<file path="config.mk">
export PLATFORM = asap7
export DESIGN_NAME = pipe_controlunit
export DESIGN_NICKNAME = d
export VERILOG_FILES = /design/src/rtl/pipe_controlunit.sv
export SDC_FILE = /design/constraint.sdc
export NUM_CORES = 1
export LEC_CHECK = 0
export ABC_CLOCK_PERIOD_IN_PS = 270
export BUFFER_PORTS_ARGS = -buffer_cell BUFx2_ASAP7_75t_R
export CAP_MARGIN = 20
export CORE_ASPECT_RATIO = 1.2
export CORE_MARGIN = 0.5
export CORE_UTILIZATION = 48
export CORNER = TC
export DETAILED_ROUTE_END_ITERATION = 10
export PLACE_DENSITY = 0.76
export SYNTH_ARGS = -nofsm -noshare
export SYNTH_HDL_FRONTEND = slang
export SYNTH_SLANG_ARGS = --single-unit
export TNS_END_PERCENT = 30
</file>
<file path="constraint.sdc">
# times in ps, capacitances in fF
create_clock -name clk -period 270 [get_ports clk]
set_input_delay 27 -clock clk [delete_from_list [all_inputs] [get_ports clk]]
set_output_delay 27 -clock clk [all_outputs]
set_load 0.5 [all_outputs]
</file>
<file path="src/rtl/pipe_controlunit.sv">
// Pipelined RV32I control unit: decodes in D, carries control through ID/EX, EX/MEM, MEM/WB and resolves branches in E.
// Optional macro CTRL_ILLEGAL_TRAP_EN: flag unsupported encodings on illegalD (they always enter E as a bubble).
module pipe_controlunit #(
  parameter int ALUCTRL_W = 4,
  parameter int IMMSRC_W  = 3
) (
  input  logic                 clk,
  input  logic                 rst,
  input  logic [31:0]          instrD,
  input  logic                 validD,
  input  logic                 flushE,
  input  logic                 ZeroE,
  input  logic                 LtE,
  input  logic                 LtuE,
  output logic [IMMSRC_W-1:0]  ImmSrcD,
  output logic                 illegalD,
  output logic [ALUCTRL_W-1:0] ALUControlE,
  output logic                 ALUSrcE,
  output logic                 ALUSrcAE,
  output logic [1:0]           PCSrcE,
  output logic                 RegWriteE,
  output logic                 RegWriteM,
  output logic                 RegWriteW,
  output logic [1:0]           ResultSrcE,
  output logic [1:0]           ResultSrcW,
  output logic                 MemWriteM,
  output logic [2:0]           funct3M
);

  localparam logic [6:0] OP_R = 7'h33, OP_I = 7'h13, OP_LOAD = 7'h03, OP_STORE = 7'h23;
  localparam logic [6:0] OP_BRANCH = 7'h63, OP_JAL = 7'h6F, OP_JALR = 7'h67;
  localparam logic [6:0] OP_LUI = 7'h37, OP_AUIPC = 7'h17;

  localparam logic [3:0] ALU_ADD = 4'd0, ALU_SUB = 4'd1, ALU_AND = 4'd2, ALU_OR = 4'd3;
  localparam logic [3:0] ALU_XOR = 4'd4, ALU_SLT = 4'd5, ALU_SLTU = 4'd6, ALU_SLL = 4'd7;
  localparam logic [3:0] ALU_SRL = 4'd8, ALU_SRA = 4'd9, ALU_PASSB = 4'd10;

  typedef struct packed {
    logic       reg_write;
    logic [1:0] result_src;
    logic       mem_write;
    logic       branch;
    logic       jump;
    logic       jalr;
    logic [3:0] alu_control;
    logic       alu_src;
    logic       alu_src_a;
    logic [2:0] funct3;
  } ctrl_t;

  logic [6:0] opcode;
  logic [2:0] funct3;
  logic [6:0] funct7;
  logic       alu_alt;
  logic [3:0] alu_op;
  logic       r_funct7_ok;
  logic       legal;
  logic [2:0] imm_src;
  ctrl_t      ctrl_d;
  logic       kill_d;
  logic       branch_taken;
  logic       unused_instr_bits;

  ctrl_t      ctrl_e_reg;
  logic       reg_write_m_reg;
  logic [1:0] result_src_m_reg;
  logic       mem_write_m_reg;
  logic [2:0] funct3_m_reg;
  logic       reg_write_w_reg;
  logic [1:0] result_src_w_reg;

  assign opcode = instrD[6:0];
  assign funct3 = instrD[14:12];
  assign funct7 = instrD[31:25];
  // Register specifiers and immediate bits are handled by the datapath.
  assign unused_instr_bits = ^{instrD[24:15], instrD[11:7]};

  // funct7[5] only distinguishes R-type sub from add, and sra from srl.
  assign alu_alt = funct7[5] & ((funct3 == 3'b101) | ((opcode == OP_R) & (funct3 == 3'b000)));
  assign r_funct7_ok = (funct7 == 7'h00) |
                       ((funct7 == 7'h20) & ((funct3 == 3'b000) | (funct3 == 3'b101)));

  always_comb begin
    alu_op = ALU_ADD;
    case (funct3)
      3'b000: alu_op = alu_alt ? ALU_SUB : ALU_ADD;
      3'b001: alu_op = ALU_SLL;
      3'b010: alu_op = ALU_SLT;
      3'b011: alu_op = ALU_SLTU;
      3'b100: alu_op = ALU_XOR;
      3'b101: alu_op = alu_alt ? ALU_SRA : ALU_SRL;
      3'b110: alu_op = ALU_OR;
      default: alu_op = ALU_AND;
    endcase
  end

  always_comb begin
    ctrl_d  = '0;
    imm_src = 3'b000;
    legal   = 1'b1;
    case (opcode)
      OP_R: begin
        legal              = r_funct7_ok;
        ctrl_d.reg_write   = 1'b1;
        ctrl_d.alu_control = alu_op;
      end
      OP_I: begin
        ctrl_d.reg_write   = 1'b1;
        ctrl_d.alu_src     = 1'b1;
        ctrl_d.alu_control = alu_op;
      end
      OP_LOAD: begin
        ctrl_d.reg_write  = 1'b1;
        ctrl_d.result_src = 2'b01;
        ctrl_d.alu_src    = 1'b1;
      end
      OP_STORE: begin
        imm_src          = 3'b001;
        ctrl_d.mem_write = 1'b1;
        ctrl_d.alu_src   = 1'b1;
      end
      OP_BRANCH: begin
        imm_src            = 3'b010;
        legal              = (funct3[2:1] != 2'b01);
        ctrl_d.branch      = 1'b1;
        ctrl_d.alu_control = ALU_SUB;
      end
      OP_JAL: begin
        imm_src           = 3'b011;
        ctrl_d.jump       = 1'b1;
        ctrl_d.reg_write  = 1'b1;
        ctrl_d.result_src = 2'b10;
      end
      OP_JALR: begin
        ctrl_d.jump       = 1'b1;
        ctrl_d.jalr       = 1'b1;
        ctrl_d.reg_write  = 1'b1;
        ctrl_d.result_src = 2'b10;
        ctrl_d.alu_src    = 1'b1;
      end
      OP_LUI: begin
        imm_src            = 3'b100;
        ctrl_d.reg_write   = 1'b1;
        ctrl_d.alu_src     = 1'b1;
        ctrl_d.alu_control = ALU_PASSB;
      end
      OP_AUIPC: begin
        imm_src          = 3'b100;
        ctrl_d.reg_write = 1'b1;
        ctrl_d.alu_src   = 1'b1;
        ctrl_d.alu_src_a = 1'b1;
      end
      default: legal = 1'b0;
    endcase
    // Unsupported encodings never carry side effects, trap or not.
    if (!legal) begin
      ctrl_d = '0;
    end else begin
      ctrl_d.funct3 = funct3;
    end
  end

`ifdef CTRL_ILLEGAL_TRAP_EN
  assign illegalD = ~legal;
`else
  assign illegalD = 1'b0;
`endif

  assign kill_d = flushE | ~validD | illegalD;

  always_ff @(posedge clk or posedge rst) begin
    if (rst) begin
      ctrl_e_reg       <= '0;
      reg_write_m_reg  <= 1'b0;
      result_src_m_reg <= 2'b00;
      mem_write_m_reg  <= 1'b0;
      funct3_m_reg     <= 3'b000;
      reg_write_w_reg  <= 1'b0;
      result_src_w_reg <= 2'b00;
    end else begin
      ctrl_e_reg       <= kill_d ? '0 : ctrl_d;
      reg_write_m_reg  <= ctrl_e_reg.reg_write;
      result_src_m_reg <= ctrl_e_reg.result_src;
      mem_write_m_reg  <= ctrl_e_reg.mem_write;
      funct3_m_reg     <= ctrl_e_reg.funct3;
      reg_write_w_reg  <= reg_write_m_reg;
      result_src_w_reg <= result_src_m_reg;
    end
  end

  always_comb begin
    case (ctrl_e_reg.funct3)
      3'b000:  branch_taken = ZeroE;
      3'b001:  branch_taken = ~ZeroE;
      3'b100:  branch_taken = LtE;
      3'b101:  branch_taken = ~LtE;
      3'b110:  branch_taken = LtuE;
      3'b111:  branch_taken = ~LtuE;
      default: branch_taken = 1'b0;
    endcase
  end

  always_comb begin
    PCSrcE = 2'b00;
    if (ctrl_e_reg.jalr) begin
      PCSrcE = 2'b10;
    end else if (ctrl_e_reg.jump | (ctrl_e_reg.branch & branch_taken)) begin
      PCSrcE = 2'b01;
    end
  end

  assign ImmSrcD     = IMMSRC_W'(imm_src);
  assign ALUControlE = ALUCTRL_W'(ctrl_e_reg.alu_control);
  assign ALUSrcE     = ctrl_e_reg.alu_src;
  assign ALUSrcAE    = ctrl_e_reg.alu_src_a;
  assign RegWriteE   = ctrl_e_reg.reg_write;
  assign ResultSrcE  = ctrl_e_reg.result_src;
  assign RegWriteM   = reg_write_m_reg;
  assign MemWriteM   = mem_write_m_reg;
  assign funct3M     = funct3_m_reg;
  assign RegWriteW   = reg_write_w_reg;
  assign ResultSrcW  = result_src_w_reg;

endmodule

</file>
<file path="asap7_excerpts/config.mk">
# Excerpt of asap7/config.mk
# A value set with ?= is a default, which the design's own settings replace.
export DONT_USE_CELLS          = *x1p*_ASAP7* *xp*_ASAP7*
export DONT_USE_CELLS          += SDF* ICG*
export MIN_ROUTING_LAYER       ?= M2
export MIN_CLK_ROUTING_LAYER   ?= M4
export MAX_ROUTING_LAYER       ?= M7
</file>
<file path="asap7_excerpts/tech.lef">
# Excerpt of asap7/lef/asap7_tech_1x_201209.lef
LAYER M1
  TYPE ROUTING ;
  DIRECTION VERTICAL ;
  PITCH 0.036 ;
  WIDTH 0.018 ;
END M1
LAYER M2
  TYPE ROUTING ;
  DIRECTION HORIZONTAL ;
  WIDTH 0.018 ;
  PITCH 0.045 0.036 ;
END M2
LAYER M3
  TYPE ROUTING ;
  DIRECTION VERTICAL ;
  PITCH 0.036 ;
  WIDTH 0.018 ;
END M3
LAYER M4
  TYPE ROUTING ;
  DIRECTION HORIZONTAL ;
  PITCH 0.048 ;
  WIDTH 0.024 ;
END M4
LAYER M5
  TYPE ROUTING ;
  DIRECTION VERTICAL ;
  PITCH 0.048 ;
  WIDTH 0.024 ;
END M5
LAYER M6
  TYPE ROUTING ;
  DIRECTION HORIZONTAL ;
  PITCH 0.064 ;
  WIDTH 0.032 ;
END M6
LAYER M7
  TYPE ROUTING ;
  DIRECTION VERTICAL ;
  PITCH 0.064 ;
  WIDTH 0.032 ;
  TYPE ROUTING ;
  DIRECTION VERTICAL ;
END M7
# Excerpt of asap7/lef/asap7sc7p5t_28_R_1x_220121a.lef
SITE asap7sc7p5t
  CLASS CORE ;
  SIZE 0.054 BY 0.270 ;
END asap7sc7p5t
</file>
<file path="asap7_excerpts/setRC.tcl">
# Excerpt of asap7/setRC.tcl
# kohm/um and fF/um, for estimates until the routed wires are extracted.
set_layer_rc -layer M2 -resistance 4.62311E-02 -capacitance 1.84542E-01
set_layer_rc -layer M3 -resistance 3.63251E-02 -capacitance 1.53955E-01
set_layer_rc -layer M4 -resistance 2.03083E-02 -capacitance 1.89434E-01
set_layer_rc -layer M5 -resistance 1.93005E-02 -capacitance 1.71593E-01
set_layer_rc -layer M6 -resistance 1.18619E-02 -capacitance 1.76146E-01
set_layer_rc -layer M7 -resistance 1.25311E-02 -capacitance 1.47030E-01
set_wire_rc -signal -resistance 3.23151E-02 -capacitance 1.73323E-01
set_wire_rc -clock -resistance 5.13971E-02 -capacitance 1.44549E-01
</file>
<file path="asap7_excerpts/cells.lib">
/* Parts of the Liberty data used for synthesis and timing (excerpt, values as in the source).
   Cells: for some kinds of gate, the type with the most instances after synthesis of run 1. It also
   covers part of the worst setup path after synthesis of run 1. Delay tables are given for some
   arcs of that path, cut to the rows and columns near its slews and loads. Where several tables fit
   an arc's edges, the slowest sets its delay; tables that set no delay on this path are left out.
   Further tables are examples, with their first few index points only. Units and nominal
   conditions, the same in each file, are given once. Everything else is left out. */
/* asap7/lib/NLDM/asap7sc7p5t_INVBUF_RVT_TT_nldm_220122.lib.gz */
library (asap7sc7p5t_INVBUF_RVT_TT_nldm_211120) {
  delay_model : table_lookup;
  capacitive_load_unit (1,ff);
  leakage_power_unit : "1pW";
  time_unit : "1ps";
  voltage_unit : "1V";
  nom_temperature : 25;
  nom_voltage : 0.7;
  operating_conditions (PVT_0P7V_25C) {
    process : 1;
    temperature : 25;
    voltage : 0.7;
  }
  lu_table_template (delay_template_7x7_x1) {
    variable_1 : input_net_transition;
    variable_2 : total_output_net_capacitance;
  }
  power_lut_template (power_template_7x7_x1) {
    variable_1 : input_transition_time;
    variable_2 : total_output_net_capacitance;
  }
  cell (BUFx6f_ASAP7_75t_R) {
    area : 0.1458;
    pin (Y) {
      direction : output;
      function : "A";
      timing () {
        related_pin : "A";
        timing_sense : positive_unate;
        timing_type : combinational;
        cell_rise (delay_template_7x7_x1) {
          index_1 ("5, 10, 20");
          index_2 ("2.88, 5.76");
          values ( \
            "14.6889, 17.1104", \
            "16.4199, 18.8364", \
            "19.7255, 22.1322" \
          );
        }
      }
    }
    pin (A) {
      direction : input;
      capacitance : 1.20287;
    }
  }
  cell (INVx1_ASAP7_75t_R) {
    area : 0.04374;
    leakage_power () {
      value : 51.1588;
    }
    pin (Y) {
      direction : output;
      function : "!A";
      internal_power () {
        related_pin : "A";
        rise_power (power_template_7x7_x1) {
          index_1 ("5, 10, 20");
          index_2 ("0.72, 1.44, 2.88");
          values ( \
            "0.121576, 0.124757, 0.126906", \
            "0.116237, 0.119238, 0.120157", \
            "0.114365, 0.116262, 0.120033" \
          );
        }
      }
    }
    pin (A) {
      direction : input;
      capacitance : 0.619928;
    }
  }
}
/* asap7/lib/NLDM/asap7sc7p5t_OA_RVT_TT_nldm_211120.lib.gz */
library (asap7sc7p5t_OA_RVT_TT_nldm_211120) {
  lu_table_template (delay_template_7x7_x1) {
    variable_1 : input_net_transition;
    variable_2 : total_output_net_capacitance;
  }
  cell (OA21x2_ASAP7_75t_R) {
    area : 0.10206;
    pin (Y) {
      direction : output;
      function : "(A1 * B) + (A2 * B)";
      timing () {
        related_pin : "B";
        timing_sense : positive_unate;
        timing_type : combinational;
        when : "(A1 * !A2)";
        cell_rise (delay_template_7x7_x1) {
          index_1 ("20, 40, 80");
          index_2 ("1.44, 2.88");
          values ( \
            "25.2324, 28.9025", \
            "29.2952, 33.0099", \
            "35.3927, 39.2085" \
          );
        }
      }
    }
    pin (A1) {
      direction : input;
      capacitance : 0.554684;
    }
    pin (A2) {
      direction : input;
      capacitance : 0.584891;
    }
    pin (B) {
      direction : input;
      capacitance : 0.572654;
    }
  }
}
/* asap7/lib/NLDM/asap7sc7p5t_SEQ_RVT_TT_nldm_220123.lib */
library (asap7sc7p5t_SEQ_RVT_TT_nldm_220123) {
  power_lut_template (passive_power_template_7x1) {
    variable_1 : input_transition_time;
  }
  cell (DFFASRHQNx1_ASAP7_75t_R) {
    area : 0.37908;
    leakage_power () {
      value : 288.555;
    }
    pin (QN) {
      direction : output;
      function : "IQN";
    }
    pin (CLK) {
      direction : input;
      capacitance : 0.462899;
      internal_power () {
        when : "(!D * !RESETN * !SETN * !QN)";
        rise_power (passive_power_template_7x1) {
          index_1 ("5, 10, 20");
          values ( \
            "0.267014, 0.264108, 0.259228" \
          );
        }
      }
    }
    pin (D) {
      direction : input;
      capacitance : 0.561679;
    }
    pin (RESETN) {
      direction : input;
      capacitance : 0.73979;
    }
    pin (SETN) {
      direction : input;
      capacitance : 1.07945;
    }
    ff (IQN,IQNN) {
      clear : "!SETN";
      clocked_on : "CLK";
      next_state : "!D";
      preset : "!RESETN";
    }
  }
}
/* asap7/lib/NLDM/asap7sc7p5t_SIMPLE_RVT_TT_nldm_211120.lib.gz */
library (asap7sc7p5t_SIMPLE_RVT_TT_nldm_211120) {
  lu_table_template (delay_template_7x7_x1) {
    variable_1 : input_net_transition;
    variable_2 : total_output_net_capacitance;
  }
  cell (AND2x2_ASAP7_75t_R) {
    area : 0.08748;
    pin (Y) {
      direction : output;
      function : "(A * B)";
      timing () {
        related_pin : "A";
        timing_sense : positive_unate;
        timing_type : combinational;
        cell_rise (delay_template_7x7_x1) {
          index_1 ("5, 10, 20");
          index_2 ("1.44, 2.88, 5.76");
          values ( \
            "19.6216, 23.2398, 29.5261", \
            "20.8447, 24.452, 30.7625", \
            "23.1758, 26.7769, 33.0713" \
          );
        }
      }
    }
    pin (A) {
      direction : input;
      capacitance : 0.483326;
    }
    pin (B) {
      direction : input;
      capacitance : 0.526322;
    }
  }
  cell (AND3x1_ASAP7_75t_R) {
    area : 0.08748;
    leakage_power () {
      value : 100.76;
    }
    pin (Y) {
      direction : output;
      function : "(A * B * C)";
    }
    pin (A) {
      direction : input;
      capacitance : 0.589755;
    }
    pin (B) {
      direction : input;
      capacitance : 0.553015;
    }
    pin (C) {
      direction : input;
      capacitance : 0.55229;
    }
  }
  cell (AND5x1_ASAP7_75t_R) {
    area : 0.11664;
    pin (Y) {
      direction : output;
      function : "(A * B * C * D * E)";
      timing () {
        related_pin : "D";
        timing_sense : positive_unate;
        timing_type : combinational;
        cell_rise (delay_template_7x7_x1) {
          index_1 ("10, 20, 40");
          index_2 ("5.76, 11.52, 23.04");
          values ( \
            "61.2407, 84.7712, 130.431", \
            "63.0427, 86.5839, 132.24", \
            "66.12, 89.6583, 135.326" \
          );
        }
      }
    }
    pin (A) {
      direction : input;
      capacitance : 0.515454;
    }
    pin (B) {
      direction : input;
      capacitance : 0.467662;
    }
    pin (C) {
      direction : input;
      capacitance : 0.466734;
    }
    pin (D) {
      direction : input;
      capacitance : 0.468173;
    }
    pin (E) {
      direction : input;
      capacitance : 0.505024;
    }
  }
  cell (AND5x2_ASAP7_75t_R) {
    area : 0.2916;
    pin (Y) {
      direction : output;
      function : "(A * B * C * D * E)";
      timing () {
        related_pin : "D";
        timing_sense : positive_unate;
        timing_type : combinational;
        cell_rise (delay_template_7x7_x1) {
          index_1 ("10, 20");
          index_2 ("5.76, 11.52");
          values ( \
            "50.6066, 63.732", \
            "52.8136, 65.9323" \
          );
        }
      }
    }
    pin (A) {
      direction : input;
      capacitance : 0.997415;
    }
    pin (B) {
      direction : input;
      capacitance : 0.948971;
    }
    pin (C) {
      direction : input;
      capacitance : 0.977818;
    }
    pin (D) {
      direction : input;
      capacitance : 0.947618;
    }
    pin (E) {
      direction : input;
      capacitance : 0.934934;
    }
  }
  cell (OR5x1_ASAP7_75t_R) {
    area : 0.11664;
    pin (Y) {
      direction : output;
      function : "(A) + (B) + (C) + (D) + (E)";
      timing () {
        related_pin : "E";
        timing_sense : positive_unate;
        timing_type : combinational;
        cell_rise (delay_template_7x7_x1) {
          index_1 ("5, 10");
          index_2 ("0.72, 1.44, 2.88");
          values ( \
            "19.0909, 22.5053, 28.6779", \
            "20.8341, 24.237, 30.4012" \
          );
        }
      }
    }
    pin (A) {
      direction : input;
      capacitance : 0.516661;
    }
    pin (B) {
      direction : input;
      capacitance : 0.469667;
    }
    pin (C) {
      direction : input;
      capacitance : 0.468006;
    }
    pin (D) {
      direction : input;
      capacitance : 0.468636;
    }
    pin (E) {
      direction : input;
      capacitance : 0.505944;
    }
  }
}
</file>
# Use of the excerpt's cells after synthesis of run 1
[synth_cells_by_type]
columns = ["cell", "count", "total_area_um2"]
rows = [
  ["INVx1", 31, 1.356],
  ["DFFASRHQNx1", 25, 9.477],
  ["AND3x1", 12, 1.050],
  ["AND2x2", 8, 0.700],
  ["OA21x2", 6, 0.612],
  ["BUFx6f", 2, 0.292],
  ["AND5x1", 2, 0.233],
  ["AND5x2", 1, 0.292],
  ["OR5x1", 1, 0.117],
  ["other types (18)", 43, 4.243],
  ["total", 131, 18.371],
]

# Cell delays on the worst setup path before layout of run 1
# Ideal clock, no wire load.
[synth_launch]
kind = "in2reg"
input_arrival_ps = 27.0
[synth_arcs]
columns = ["cell", "arc", "edge_in_out", "in_slew_ps", "load_fF", "arc_delay_ps", "t_out_ps"]
rows = [
  ["AND2x2", "A -> Y", "rise -> rise", 0.0, 3.20, 22.7, 49.7],
  ["AND5x1", "D -> Y", "rise -> rise", 19.3, 2.21, 48.4, 98.1],
  ["OA21x2", "B -> Y", "rise -> rise", 29.2, 0.49, 24.7, 122.8],
  ["OR5x1", "E -> Y", "rise -> rise", 8.6, 1.20, 22.6, 145.4],
  ["BUFx6f", "A -> Y", "rise -> rise", 15.5, 5.21, 20.2, 165.6],
  ["AND5x2", "D -> Y", "rise -> rise", 12.1, 0.56, 39.2, 204.8],
]
[synth_capture]
arrival_time_ps = 204.8
t_required_ps = 248.0
path_slack_ps = 43.2

==> insert_results.sql, run 1 <==
INSERT INTO impl_metrics (metric_group, metric, value, unit) VALUES
('outcome', 'run_status', 'finished with violations', ''),
('outcome', 'failed_checks', 'negative setup slack', ''),
('worst_setup_path', 'setup.worst_path.class', 'register to primary output', ''),
('power', 'fin_total_pwr', '0.130', 'mW'),
('power', 'cellLeakagePower', '16.2', 'nW'),
('die', 'die-height', '7.78', 'µm'),
('clocking', 'numClockSinks', '25', ''),
('die', 'placementRows', '24', ''),
('sta', 'final-hold-violation-count', '0', ''),
('worst_setup_path', 'minimum_setup_slack_among_reg_to_reg_paths', '148', 'ps'),
('sta', 'worst-slew-pin-transition', '201', 'ps'),
('logic_synthesis', 'syn-cell-area', '18.4', 'µm²'),
('logic_synthesis', 'yosys.area.top_type_share', '0.516', ''),
('layout', 'share_of_post_route_cells_with_drive_strength_above_1', '0.399', ''),
('sta', 'fmax', '3430', 'MHz'),
('power', 'vdd_drop_max', '2.82', 'mV'),
('detailed_routing', 'detail-route-antenna-nets', '0', ''),
('logic_synthesis', 'synth_simple_gate_area_share', '0.199', ''),
('logic_synthesis', 'complex_gate_fraction_of_the_synthesized_area', '0.113', ''),
('global_routing', 'gr_usage_total', '0.0703', ''),
('sta', 'period_share', '1.08', ''),
('sta', 'slew_headroom', '0.372', ''),
('detailed_routing', 'num_vias', '1263', ''),
('detailed_routing', 'post_drt_via_cell_ratio', '5.13', ''),
('layout', 'diodes', '0', ''),
('clocking', 'cts_tree', 'built', ''),
('power', 'power-per-cell-area', '5470', 'mW/mm²'),
('clocking', 'clock_transition_at_path_regs', '38', 'ps'),
('sta', 'timing_max_transition_violations_final', '0', ''),
('worst_setup_path', 'setup.worst_path.end_class', 'primary output', ''),
('clocking', 'h-tree-depth', '1', ''),
('die', 'die_area', '51.7', 'µm²'),
('logic_synthesis', 'netlist_top_cells_area', 'DFFASRHQNx1_ASAP7_75t_R 52%, INVx1_ASAP7_75t_R 7.4%, AND3x1_ASAP7_75t_R 5.7%, BUFx2_ASAP7_75t_R 4.0%, AND2x2_ASAP7_75t_R 3.8%', ''),
('layout', 'nNetsFinal', '238', ''),
('detailed_routing', 'first_pass_iters', '2', ''),
('die', 'die_w', '6.65', 'µm'),
('layout', 'largest_reg_flops', '7', ''),
('run', 'max-cap-violations', '0', ''),
('layout', 'synthToLayoutAreaGrowth', '29.8', '%'),
('die', 'start_util', '0.510', ''),
('logic_synthesis', 'synth.largest_area_cell', 'DFFASRHQNx1_ASAP7_75t_R', ''),
('logic_synthesis', 'syn_area_per_cell', '0.140', 'µm²'),
('clocking', 'cts_made_buffers', '3', ''),
('die', 'core_region_area', '36.0', 'µm²'),
('die', 'boundaryPins', '62', ''),
('logic_synthesis', 'yosysUniqueCellTypes', '27', ''),
('logic_synthesis', 'yosys_register_bits', '25', ''),
('sta', 'setup_repair_after_global_routing_missed_its_margin', 'yes', ''),
('layout', 'post-route-util', '0.662', ''),
('worst_hold_path', 'hold_path_class', 'input port to register', ''),
('clocking', 'worst_skew_pair_later_pin_latency', '47', 'ps'),
('placed_design', 'place_worst_setup_slack', '16.8', 'ps'),
('global_routing', 'first_pass_grt_wire_length', '474', 'µm'),
('logic_synthesis', 'synthesis.instances', '131', ''),
('worst_setup_path', 'setup.worst_path.start_class', 'register', ''),
('global_routing', 'globalRouteOverflowTotal', '0', ''),
('sta', 'final_period_minus_worst_setup_slack', '291', 'ps'),
('global_routing', 'largest_net_degree_at_the_start_of_global_routing', '26', ''),
('logic_synthesis', 'synth_comb_area_leader', 'simple AND/OR/NAND/NOR gates', ''),
('sta', 'setup_violations', '1', ''),
('worst_setup_path', 'worstPathRequired', '243', 'ps'),
('clocking', 'cts_root_buffer', 'BUFx2_ASAP7_75t_R', ''),
('logic_synthesis', 'yosysWarningCount', '1', ''),
('sta', 'setup-tns-final', '-21.2', 'ps'),
('detailed_routing', 'detail_route.wl_per_cell', '1.09', 'µm'),
('logic_synthesis', 'synthXorXnorAreaFrac', '0.0270', ''),
('detailed_routing', 'detail_route.iter0.violations', '27', ''),
('sta', 'fin_hold_ws', '3.40', 'ps'),
('logic_synthesis', 'post_synth_fa_ha_maj_area_fraction', '0', ''),
('placed_design', 'hpwl', '223', 'µm'),
('global_routing', 'via_count_of_the_first_global_routing_pass', '1283', ''),
('sta', 'timing.clock.skew', '3.62', 'ps'),
('worst_setup_path', 'critical_path_arrival', '264', 'ps'),
('logic_synthesis', 'synth.yosys.seq_area_share', '0.516', ''),
('sta', 'final.setup.worst_slack', '-21.2', 'ps'),
('detailed_routing', 'drt-total-wl', '269', 'µm'),
('detailed_routing', 'drcViolationCount', '0', ''),
('worst_setup_path', 'critPathMaxFanout', '3', ''),
('placed_design', 'gpl.final_weighted_congestion', '0.521', ''),
('placed_design', 'io_buffer_count', '45', ''),
('clocking', 'ctsLongestPathBuffers', '2', '');
## per-layer routing
metal	track usage	wire length (µm)	part of all wire	up-vias
M7	0	0	0	-
M6	0	0	0	0
M5	0.0294	10	0.037	0
M4	0.0192	27	0.10	12
M3	0.155	142	0.53	82
M2	0.137	89	0.33	649
M1	-	-	-	520
## cells in the final DEF (no fill, tap or decap), types with 2 or more instances in the layout
| master | n |
|---|---|
| AND2x2_ASAP7_75t_R | 8 |
| AND3x1_ASAP7_75t_R | 12 |
| AND4x1_ASAP7_75t_R | 4 |
| AND5x1_ASAP7_75t_R | 2 |
| AO21x1_ASAP7_75t_R | 6 |
| AO32x1_ASAP7_75t_R | 5 |
| BUFx2_ASAP7_75t_R | 52 |
| BUFx3_ASAP7_75t_R | 4 |
| DFFASRHQNx1_ASAP7_75t_R | 25 |
| INVx1_ASAP7_75t_R | 31 |
| INVx2_ASAP7_75t_R | 2 |
| NOR3x1_ASAP7_75t_R | 2 |
| OA21x2_ASAP7_75t_R | 6 |
| OAI21x1_ASAP7_75t_R | 2 |
| TIEHIx1_ASAP7_75t_R | 25 |
| XNOR2x2_ASAP7_75t_R | 2 |
## cell usage after synthesis
master	n
NAND2x1_ASAP7_75t_R	1
AND3x1_ASAP7_75t_R	12
BUFx3_ASAP7_75t_R	1
OA211x2_ASAP7_75t_R	1
BUFx6f_ASAP7_75t_R	2
NOR2x2_ASAP7_75t_R	1
DFFASRHQNx1_ASAP7_75t_R	25
OR4x1_ASAP7_75t_R	1
AND5x1_ASAP7_75t_R	2
NOR3x1_ASAP7_75t_R	2
INVx1_ASAP7_75t_R	31
OA21x2_ASAP7_75t_R	6
AO32x1_ASAP7_75t_R	5
XOR2x1_ASAP7_75t_R	1
BUFx2_ASAP7_75t_R	10
INVx2_ASAP7_75t_R	2
TIEHIx1_ASAP7_75t_R	1
OAI21x1_ASAP7_75t_R	2
TIELOx1_ASAP7_75t_R	1
XNOR2x2_ASAP7_75t_R	2
AND4x1_ASAP7_75t_R	4
AO21x1_ASAP7_75t_R	6
OR2x2_ASAP7_75t_R	1
AND4x2_ASAP7_75t_R	1
AND2x2_ASAP7_75t_R	8
AND5x2_ASAP7_75t_R	1
OR5x1_ASAP7_75t_R	1
## timing repair
| item | in CTS | in global routing |
|---|---|---|
| setup buffers | 2 | 0 |
| endpoints found under the hold margin | 3 | 1 |
| endpoints found under the setup margin | 1 | 1 |
| pin swaps | 3 | 0 |
| gates resized for setup | 1 | 0 |
| gates cloned | 0 | 0 |
| hold buffers | 3 | 1 |
## final cells by class
class | instances | area, µm²
multi-input combinational | 58 | 6.23
tie | 26 | 1.14
tap | 48 | 1.40
inverter | 33 | 1.47
timing repair buffer | 52 | 3.85
fill | 210 | 12.2
sequential | 25 | 9.48
clock buffer | 4 | 0.292
## critical path, cell delays in order, from the launching register on
cell                     delay [ps]
DFFASRHQNx1_ASAP7_75t_R          71
AND2x2_ASAP7_75t_R               26
AO21x1_ASAP7_75t_R               24
AO32x1_ASAP7_75t_R               31
OA21x2_ASAP7_75t_R               24
OA21x2_ASAP7_75t_R               23
BUFx3_ASAP7_75t_R                17
## power breakdown
group,switching [mW],total [mW],internal (mW)
clock network,0.0290,0.0442,0.0152
logic,0.0157,0.0274,0.0116
registers,0.000152,0.0589,0.0588
total,0.0449,0.130,0.0856
## final timing paths
kind / depth (start not counted) / endpoint / startpoint
worst min register to register: 1 / ResultSrcW[1] / result_src_m_reg[1]
min in group asynchronous: 2 / MemWriteM / rst
worst min-delay path: 3 / ResultSrcE[0] / instrD[4]
max in group asynchronous: 2 / result_src_m_reg[1] / rst
worst max register to register: 2 / funct3M[0] / ctrl_e_reg[0]
worst max-delay path: 6 / PCSrcE[0] / ctrl_e_reg[1]
## kinds of logic after synthesis
group	count (synthesis)
XOR/XNOR	3
flip-flops	25
buffers and inverters	46
AND/OR/NAND/NOR	35
AO/OA/AOI/OAI	20
other	2
## metrics by stage
stage,instance area [µm²],std cells
floorplan,19.4,155
global placement,23.1,236
detailed placement,23.1,236
CTS,23.8,245
global route,23.9,246
finish,23.9,246
Power figures use the tool's default switching activity.
==> run 2, diff against run 1 <==
--- a/config.mk
+++ b/config.mk
@@ -5,15 +5,16 @@
 export SDC_FILE = /design/constraint.sdc
 export NUM_CORES = 1
 export LEC_CHECK = 0
+export ABC_AREA = 1
 export ABC_CLOCK_PERIOD_IN_PS = 270
 export BUFFER_PORTS_ARGS = -buffer_cell BUFx2_ASAP7_75t_R
 export CAP_MARGIN = 20
 export CORE_ASPECT_RATIO = 1.2
 export CORE_MARGIN = 0.5
-export CORE_UTILIZATION = 48
+export CORE_UTILIZATION = 50
 export CORNER = TC
 export DETAILED_ROUTE_END_ITERATION = 10
-export PLACE_DENSITY = 0.76
+export PLACE_DENSITY = 0.77
 export SYNTH_ARGS = -nofsm -noshare
 export SYNTH_HDL_FRONTEND = slang
 export SYNTH_SLANG_ARGS = --single-unit
==> insert_results.sql, run 2 <==
INSERT INTO impl_metrics (metric_group, metric, value, unit) VALUES
('outcome', 'run_status', 'complete, no violations', ''),
('clocking', 'h-tree-depth', '1', ''),
('detailed_routing', 'detail_route.iter0.violations', '28', ''),
('worst_setup_path', 'critical_path_arrival', '240', 'ps'),
('sta', 'period_share', '0.988', ''),
('layout', 'diodes', '0', ''),
('sta', 'fmax', '3750', 'MHz'),
('die', 'boundaryPins', '62', ''),
('sta', 'final-hold-violation-count', '0', ''),
('power', 'vdd_drop_max', '1.62', 'mV'),
('die', 'core_region_area', '41.7', 'µm²'),
('global_routing', 'largest_net_degree_at_the_start_of_global_routing', '26', ''),
('placed_design', 'place_worst_setup_slack', '36.1', 'ps'),
('die', 'die-height', '8.21', 'µm'),
('sta', 'setup_violations', '0', ''),
('die', 'placementRows', '26', ''),
('clocking', 'clock_transition_at_path_regs', '38', 'ps'),
('placed_design', 'gpl.final_weighted_congestion', '0.484', ''),
('global_routing', 'globalRouteOverflowTotal', '0', ''),
('detailed_routing', 'drt-total-wl', '260', 'µm'),
('worst_setup_path', 'cp_slowest_cell', 'DFFASRHQNx1_ASAP7_75t_R', ''),
('logic_synthesis', 'synth.largest_area_cell', 'DFFASRHQNx1_ASAP7_75t_R', ''),
('power', 'swShare', '0.366', ''),
('detailed_routing', 'detail-route-antenna-nets', '0', ''),
('logic_synthesis', 'synth.yosys.seq_area_share', '0.438', ''),
('power', 'cellInternalPower', '0.0843', 'mW'),
('layout', 'share_of_post_route_cells_with_drive_strength_above_1', '0.400', ''),
('worst_hold_path', 'hold_path_class', 'input port to register', ''),
('layout', 'largest_reg_flops', '7', ''),
('layout', 'post-route-util', '0.646', ''),
('clocking', 'cts_made_buffers', '3', ''),
('worst_setup_path', 'setup.worst_path.class', 'register to primary output', ''),
('clocking', 'numClockSinks', '25', ''),
('sta', 'setup-tns-final', '0', 'ps'),
('sta', 'setup_repair_after_global_routing_missed_its_margin', 'yes', ''),
('worst_setup_path', 'cp.buffers_inverters', '2', ''),
('logic_synthesis', 'yosys_register_bits', '25', ''),
('layout', 'nNetsFinal', '260', ''),
('detailed_routing', 'post_drt_via_cell_ratio', '4.78', ''),
('placed_design', 'hpwl', '234', 'µm'),
('power', 'power.share.sequential', '0.443', ''),
('logic_synthesis', 'netlist_top_cells_area', 'DFFASRHQNx1_ASAP7_75t_R 44%, NOR2x2_ASAP7_75t_R 10%, INVx1_ASAP7_75t_R 7.5%, NOR2x1_ASAP7_75t_R 4.8%, NAND3x1_ASAP7_75t_R 4.4%', ''),
('logic_synthesis', 'synthTopCellsByCount', '37 x INVx1_ASAP7_75t_R, 25 x DFFASRHQNx1_ASAP7_75t_R, 15 x NOR2x2_ASAP7_75t_R, 12 x NOR2x1_ASAP7_75t_R, 8 x BUFx2_ASAP7_75t_R', ''),
('placed_design', 'io_buffer_count', '45', ''),
('global_routing', 'first_pass_grt_wire_length', '479', 'µm'),
('detailed_routing', 'num_vias', '1300', ''),
('sta', 'fin_hold_ws', '8.77', 'ps'),
('logic_synthesis', 'syn_area_per_cell', '0.138', 'µm²'),
('logic_synthesis', 'synthesis.instances', '157', ''),
('worst_setup_path', 'setup.worst_path.end_class', 'primary output', ''),
('clocking', 'cts_root_buffer', 'BUFx2_ASAP7_75t_R', ''),
('logic_synthesis', 'yosysUniqueCellTypes', '26', ''),
('layout', 'layout_common_cells', '48 x BUFx2_ASAP7_75t_R, 36 x INVx1_ASAP7_75t_R, 25 x DFFASRHQNx1_ASAP7_75t_R, 25 x TIEHIx1_ASAP7_75t_R, 15 x NOR2x2_ASAP7_75t_R', ''),
('power', 'cellLeakagePower', '18.3', 'nW'),
('worst_setup_path', 'critical-path-top-delay-family', 'flip-flops', ''),
('detailed_routing', 'detail_route.wl_per_cell', '0.956', 'µm'),
('die', 'start_util', '0.519', ''),
('sta', 'slew_headroom', '0.379', ''),
('sta', 'final_period_minus_worst_setup_slack', '267', 'ps'),
('sta', 'final.setup.worst_slack', '3.18', 'ps'),
('detailed_routing', 'drcViolationCount', '0', ''),
('layout', 'most_common_cell_after_layout_fill_and_taps_aside', 'BUFx2_ASAP7_75t_R', ''),
('power', 'power-per-cell-area', '4940', 'mW/mm²'),
('logic_synthesis', 'ys_async_sr_fraction', '1.00', ''),
('detailed_routing', 'first_pass_iters', '2', ''),
('die', 'die_w', '7.01', 'µm'),
('logic_synthesis', 'yosysWarningCount', '1', ''),
('layout', 'synthToLayoutAreaGrowth', '24.4', '%'),
('power', 'clock_power_share', '0.334', ''),
('global_routing', 'gr_usage_total', '0.0635', ''),
('placed_design', 'dpl-instance-area', '26.5', 'µm²'),
('die', 'die_area', '57.5', 'µm²'),
('sta', 'worst-slew-pin-transition', '199', 'ps'),
('power', 'combinationalPowerShare', '0.224', ''),
('worst_setup_path', 'critPathMaxFanout', '3', ''),
('global_routing', 'via_count_of_the_first_global_routing_pass', '1274', ''),
('sta', 'timing_max_transition_violations_final', '0', ''),
('worst_setup_path', 'max_stage_delay', '71', 'ps'),
('clocking', 'worst_skew_pair_later_pin_latency', '47', 'ps'),
('clocking', 'cts_tree', 'built', ''),
('worst_setup_path', 'worstPathRequired', '243', 'ps'),
('logic_synthesis', 'post-synth-top-count-cell', 'INVx1_ASAP7_75t_R', ''),
('logic_synthesis', 'synth_top_flop_cell', 'DFFASRHQNx1_ASAP7_75t_R', ''),
('logic_synthesis', 'syn-cell-area', '21.7', 'µm²'),
('layout', 'final_area', '26.9', 'µm²'),
('run', 'max-cap-violations', '0', ''),
('sta', 'timing.clock.skew', '3.92', 'ps'),
('worst_setup_path', 'path_cells', 'INVx2, NAND2x2, AO21x1, AND3x1, OAI21x1, AOI21x1, BUFx3', ''),
('worst_setup_path', 'setup.worst_path.start_class', 'register', ''),
('logic_synthesis', 'yosys.area.top_type_share', '0.438', ''),
('clocking', 'ctsLongestPathBuffers', '2', ''),
('power', 'power.net_switching', '0.0488', 'mW'),
('clocking', 'postCtsHoldBufs', '0', '');
-- run 2: worst reg2reg max path, stage by stage, from the launching register on --
cell and delay (ps):
DFFASRHQNx1_ASAP7_75t_R 73, INVx2_ASAP7_75t_R 20, BUFx3_ASAP7_75t_R 20
-- run 2: path summary, 6_finish.rpt --
check	to	slack [ps]	startpoint	cells after the start
worst max-delay path	PCSrcE[0]	3	ctrl_e_reg[2]	7
worst min-delay path	ctrl_e_reg[9]	9	flushE	3
worst max register to register	funct3M[2]	146	ctrl_e_reg[2]	2
worst min register to register	ResultSrcW[1]	42	result_src_m_reg[1]	1
max in group asynchronous	ctrl_e_reg[10]	212	rst	2
min in group asynchronous	RegWriteW	23	rst	2
-- run 2: cell families after synthesis --
| logic type | count (synthesis) | share of synthesized area |
|---|---|---|
| XOR/XNOR | 1 | 0.00741 |
| AND/OR/NAND/NOR | 60 | 0.331 |
| flip-flops | 25 | 0.438 |
| other | 2 | 0.00404 |
| AO/OA/AOI/OAI | 17 | 0.0835 |
| buffers and inverters | 52 | 0.137 |
-- run 2: metal layers --
layer / up-vias / routed length (µm) / global-route usage
M7: - / 0 / 0
M2: 673 / 94 / 0.124
M4: 17 / 16 / 0.0225
M5: 0 / 12 / 0.0253
M3: 59 / 136 / 0.137
M6: 0 / 0 / 0
M1: 551 / - / -
-- run 2: final cells by class --
type                       instances  area [µm²]
timing repair buffer              47        3.53
clock buffer                       4       0.292
tie                               26        1.14
sequential                        25        9.48
fill                             238        14.8
multi-input combinational         78        9.19
inverter                          40        1.81
tap                               52        1.52
-- run 2: timing repair --
item,in CTS,in global routing
setup buffers,0,1
pin swaps,0,2
endpoints found under the setup margin,1,1
gates resized for setup,1,2
-- run 2: stage by stage --
stage	power, mW	cells
final	0.133	272
after global routing	0.139	272
after CTS	0.134	271
after detailed placement	0.0908	267
after global placement	0.0907	267
after floorplan	0.0830	181
-- run 2: power groups by stage --
stage / sequential, mW / combinational, mW / clock (mW)
floorplan: 0.0612 / 0.0218 / 0
global placement: 0.0612 / 0.0295 / 0
detailed placement: 0.0612 / 0.0296 / 0
CTS: 0.0589 / 0.0297 / 0.0459
global route: 0.0588 / 0.0315 / 0.0485
finish: 0.0589 / 0.0298 / 0.0444
==> run 3, diff against run 2 <==
==> constraint.sdc (replaced) <==
# times in ps, capacitances in fF
create_clock -name clk -period 270 [get_ports clk]
set_input_delay 0 -clock clk [delete_from_list [all_inputs] [get_ports clk]]
set_output_delay 0 -clock clk [all_outputs]
set_load 0.5 [all_outputs]
==> insert_results.sql, run 3 (synthesis gave the netlist of run 2 again) <==
INSERT INTO impl_metrics (metric_group, metric, value, unit) VALUES
('layout', 'share_of_post_route_cells_with_drive_strength_above_1', '0.422', ''),
('worst_setup_path', 'max_stage_delay', '68', 'ps'),
('detailed_routing', 'detail-route-antenna-nets', '0', ''),
('detailed_routing', 'first_pass_iters', '2', ''),
('layout', 'post-route-util', '0.663', ''),
('layout', 'nNetsFinal', '272', ''),
('detailed_routing', 'num_vias', '1336', ''),
('worst_setup_path', 'setup.worst_path.class', 'register to primary output', ''),
('clocking', 'cts_tree', 'built', ''),
('layout', 'most_common_cell_after_layout_fill_and_taps_aside', 'BUFx2_ASAP7_75t_R', ''),
('detailed_routing', 'detail_route.iter0.violations', '15', ''),
('outcome', 'run_status', 'complete, no violations', ''),
('global_routing', 'gr_usage_total', '0.0670', ''),
('power', 'vdd_drop_max', '1.43', 'mV'),
('global_routing', 'globalRouteOverflowTotal', '0', ''),
('detailed_routing', 'drcViolationCount', '0', ''),
('detailed_routing', 'post_drt_via_cell_ratio', '4.70', ''),
('worst_setup_path', 'critPathMaxFanout', '3', ''),
('global_routing', 'first_pass_grt_wire_length', '501', 'µm'),
('global_routing', 'via_count_of_the_first_global_routing_pass', '1324', ''),
('sta', 'fmax', '4080', 'MHz'),
('clocking', 'numClockSinks', '25', ''),
('sta', 'timing_max_transition_violations_final', '0', ''),
('worst_hold_path', 'worstHoldStart', 'instrD[12]', ''),
('worst_setup_path', 'path_cells', 'INVx1, NAND2x1, AO21x1, AND3x1, OAI21x1, AOI21x1, BUFx2', ''),
('clocking', 'worst_skew_pair_later_pin_latency', '48', 'ps'),
('placed_design', 'io_buffer_count', '45', ''),
('worst_setup_path', 'setup.worst_path.start_class', 'register', ''),
('placed_design', 'placed_cells_incl_taps', '267', ''),
('detailed_routing', 'detail_route.wl_per_cell', '0.933', 'µm'),
('placed_design', 'hpwl', '231', 'µm'),
('power', 'power-per-cell-area', '4900', 'mW/mm²'),
('clocking', 'cts_root_buffer', 'BUFx2_ASAP7_75t_R', ''),
('sta', 'setup_repair_after_global_routing_missed_its_margin', 'no', ''),
('layout', 'n_fill_cell', '233', ''),
('sta', 'timing.clock.skew', '3.94', 'ps'),
('layout', 'largest_reg_flops', '7', ''),
('clocking', 'cts_made_buffers', '3', ''),
('worst_setup_path', 'rr_endpoint', 'funct3M[0]', ''),
('worst_hold_path', 'holdPathEnd', 'ctrl_e_reg[0]', ''),
('sta', 'final-hold-violation-count', '0', ''),
('worst_setup_path', 'worstPathRequired', '270', 'ps'),
('clocking', 'clock_transition_at_path_regs', '37', 'ps'),
('sta', 'slew_headroom', '0.383', ''),
('clocking', 'cts_resized', '0', ''),
('worst_setup_path', 'rr_startpoint', 'ctrl_e_reg[0]', ''),
('layout', 'diodes', '0', ''),
('worst_setup_path', 'critical_path_arrival', '245', 'ps'),
('sta', 'setup-tns-final', '0', 'ps'),
('worst_hold_path', 'hold_path_class', 'input port to register', ''),
('worst_setup_path', 'minimum_setup_slack_among_reg_to_reg_paths', '160', 'ps'),
('clocking', 'ctsLongestPathBuffers', '2', ''),
('layout', 'finish.cell_count_without_fillers', '284', ''),
('sta', 'period_share', '0.907', ''),
('detailed_routing', 'drt-total-wl', '265', 'µm'),
('die', 'die_area', '57.5', 'µm²'),
('die', 'die_w', '7.01', 'µm'),
('power', 'fin_total_pwr', '0.136', 'mW'),
('worst_setup_path', 'cp_slowest_cell', 'DFFASRHQNx1_ASAP7_75t_R', ''),
('sta', 'setup_violations', '0', ''),
('die', 'core_region_area', '41.7', 'µm²'),
('die', 'start_util', '0.519', ''),
('die', 'boundaryPins', '62', ''),
('layout', 'layout_common_cells', '62 x BUFx2_ASAP7_75t_R, 37 x INVx1_ASAP7_75t_R, 25 x DFFASRHQNx1_ASAP7_75t_R, 25 x TIEHIx1_ASAP7_75t_R, 15 x NOR2x2_ASAP7_75t_R', ''),
('clocking', 'h-tree-depth', '1', ''),
('placed_design', 'gpl.final_weighted_congestion', '0.485', ''),
('global_routing', 'largest_net_degree_at_the_start_of_global_routing', '26', ''),
('worst_setup_path', 'setup.worst_path.end_class', 'primary output', ''),
('worst_setup_path', 'crit_start', 'ctrl_e_reg[2]', ''),
('layout', 'synthToLayoutAreaGrowth', '27.7', '%'),
('die', 'die-height', '8.21', 'µm'),
('die', 'placementRows', '26', ''),
('sta', 'worst-slew-pin-transition', '197', 'ps'),
('worst_setup_path', 'rr_worst_depth', '1', ''),
('run', 'max-cap-violations', '0', ''),
('power', 'cellLeakagePower', '18.8', 'nW'),
('worst_hold_path', 'min_delay_path_depth', '4', ''),
('sta', 'final_period_minus_worst_setup_slack', '245', 'ps');
-- run 3: layout make-up --
cell class / count / area, µm² / area share
Tap cell: 52 / 1.52 / 0.0548
Sequential cell: 25 / 9.48 / 0.343
Timing Repair Buffer: 59 / 4.32 / 0.156
Multi-Input combinational cell: 78 / 9.13 / 0.330
Inverter: 40 / 1.79 / 0.0648
Tie cell: 26 / 1.14 / 0.0411
Clock buffer: 4 / 0.292 / 0.0105
-- run 3: timing repair --
action	in CTS	in global routing
setup buffers	0	0
hold buffers	12	1
hold endpoints to repair	36	1
-- run 3: worst max-delay path: cells and delay by family, from the launching register on --
kind	cells	cell delay (ps)
flip-flops	1	68
AND/OR/NAND/NOR	2	46
AO/OA/AOI/OAI	3	44
buffers and inverters	2	38
-- run 3: layer usage --
| layer | up-vias | GRT usage | wire length, µm |
|---|---|---|---|
| M1 | 575 | - | - |
| M2 | 688 | 0.119 | 90 |
| M3 | 56 | 0.149 | 141 |
| M4 | 17 | 0.0247 | 19 |
| M5 | 0 | 0.0338 | 13 |
| M6 | 0 | 0 | 0 |
| M7 | - | 0 | 0 |
-- run 3: where the power goes --
group | internal (mW) | switching [mW]
logic | 0.0123 | 0.0198
registers | 0.0587 | 0.000155
clock network | 0.0152 | 0.0293
total | 0.0863 | 0.0493
-- run 3: how the worst max path moves through the flow --
stage / cells after the start / endpoint / slack (ps)
final: 7 / PCSrcE[0] / 25
after global routing: 7 / PCSrcE[0] / 12
after CTS: 7 / PCSrcE[0] / 23
after detailed placement: 9 / ALUControlE[0] / 46
after global placement: 9 / ALUControlE[0] / 48
after floorplan: 8 / ctrl_e_reg[1] / 89
-- run 3: per-stage QoR --
step	hold WS [ps]	setup slack (ps)	area [µm²]
2_1_floorplan	15.3	88.9	22.7
5_1_grt	1.72	12.5	27.7
3_5_place_dp	42.5	45.5	26.4
4_1_cts	0.951	23.4	27.6
6_report	3.76	25.2	27.7
3_3_place_gp	42.8	48.1	26.4
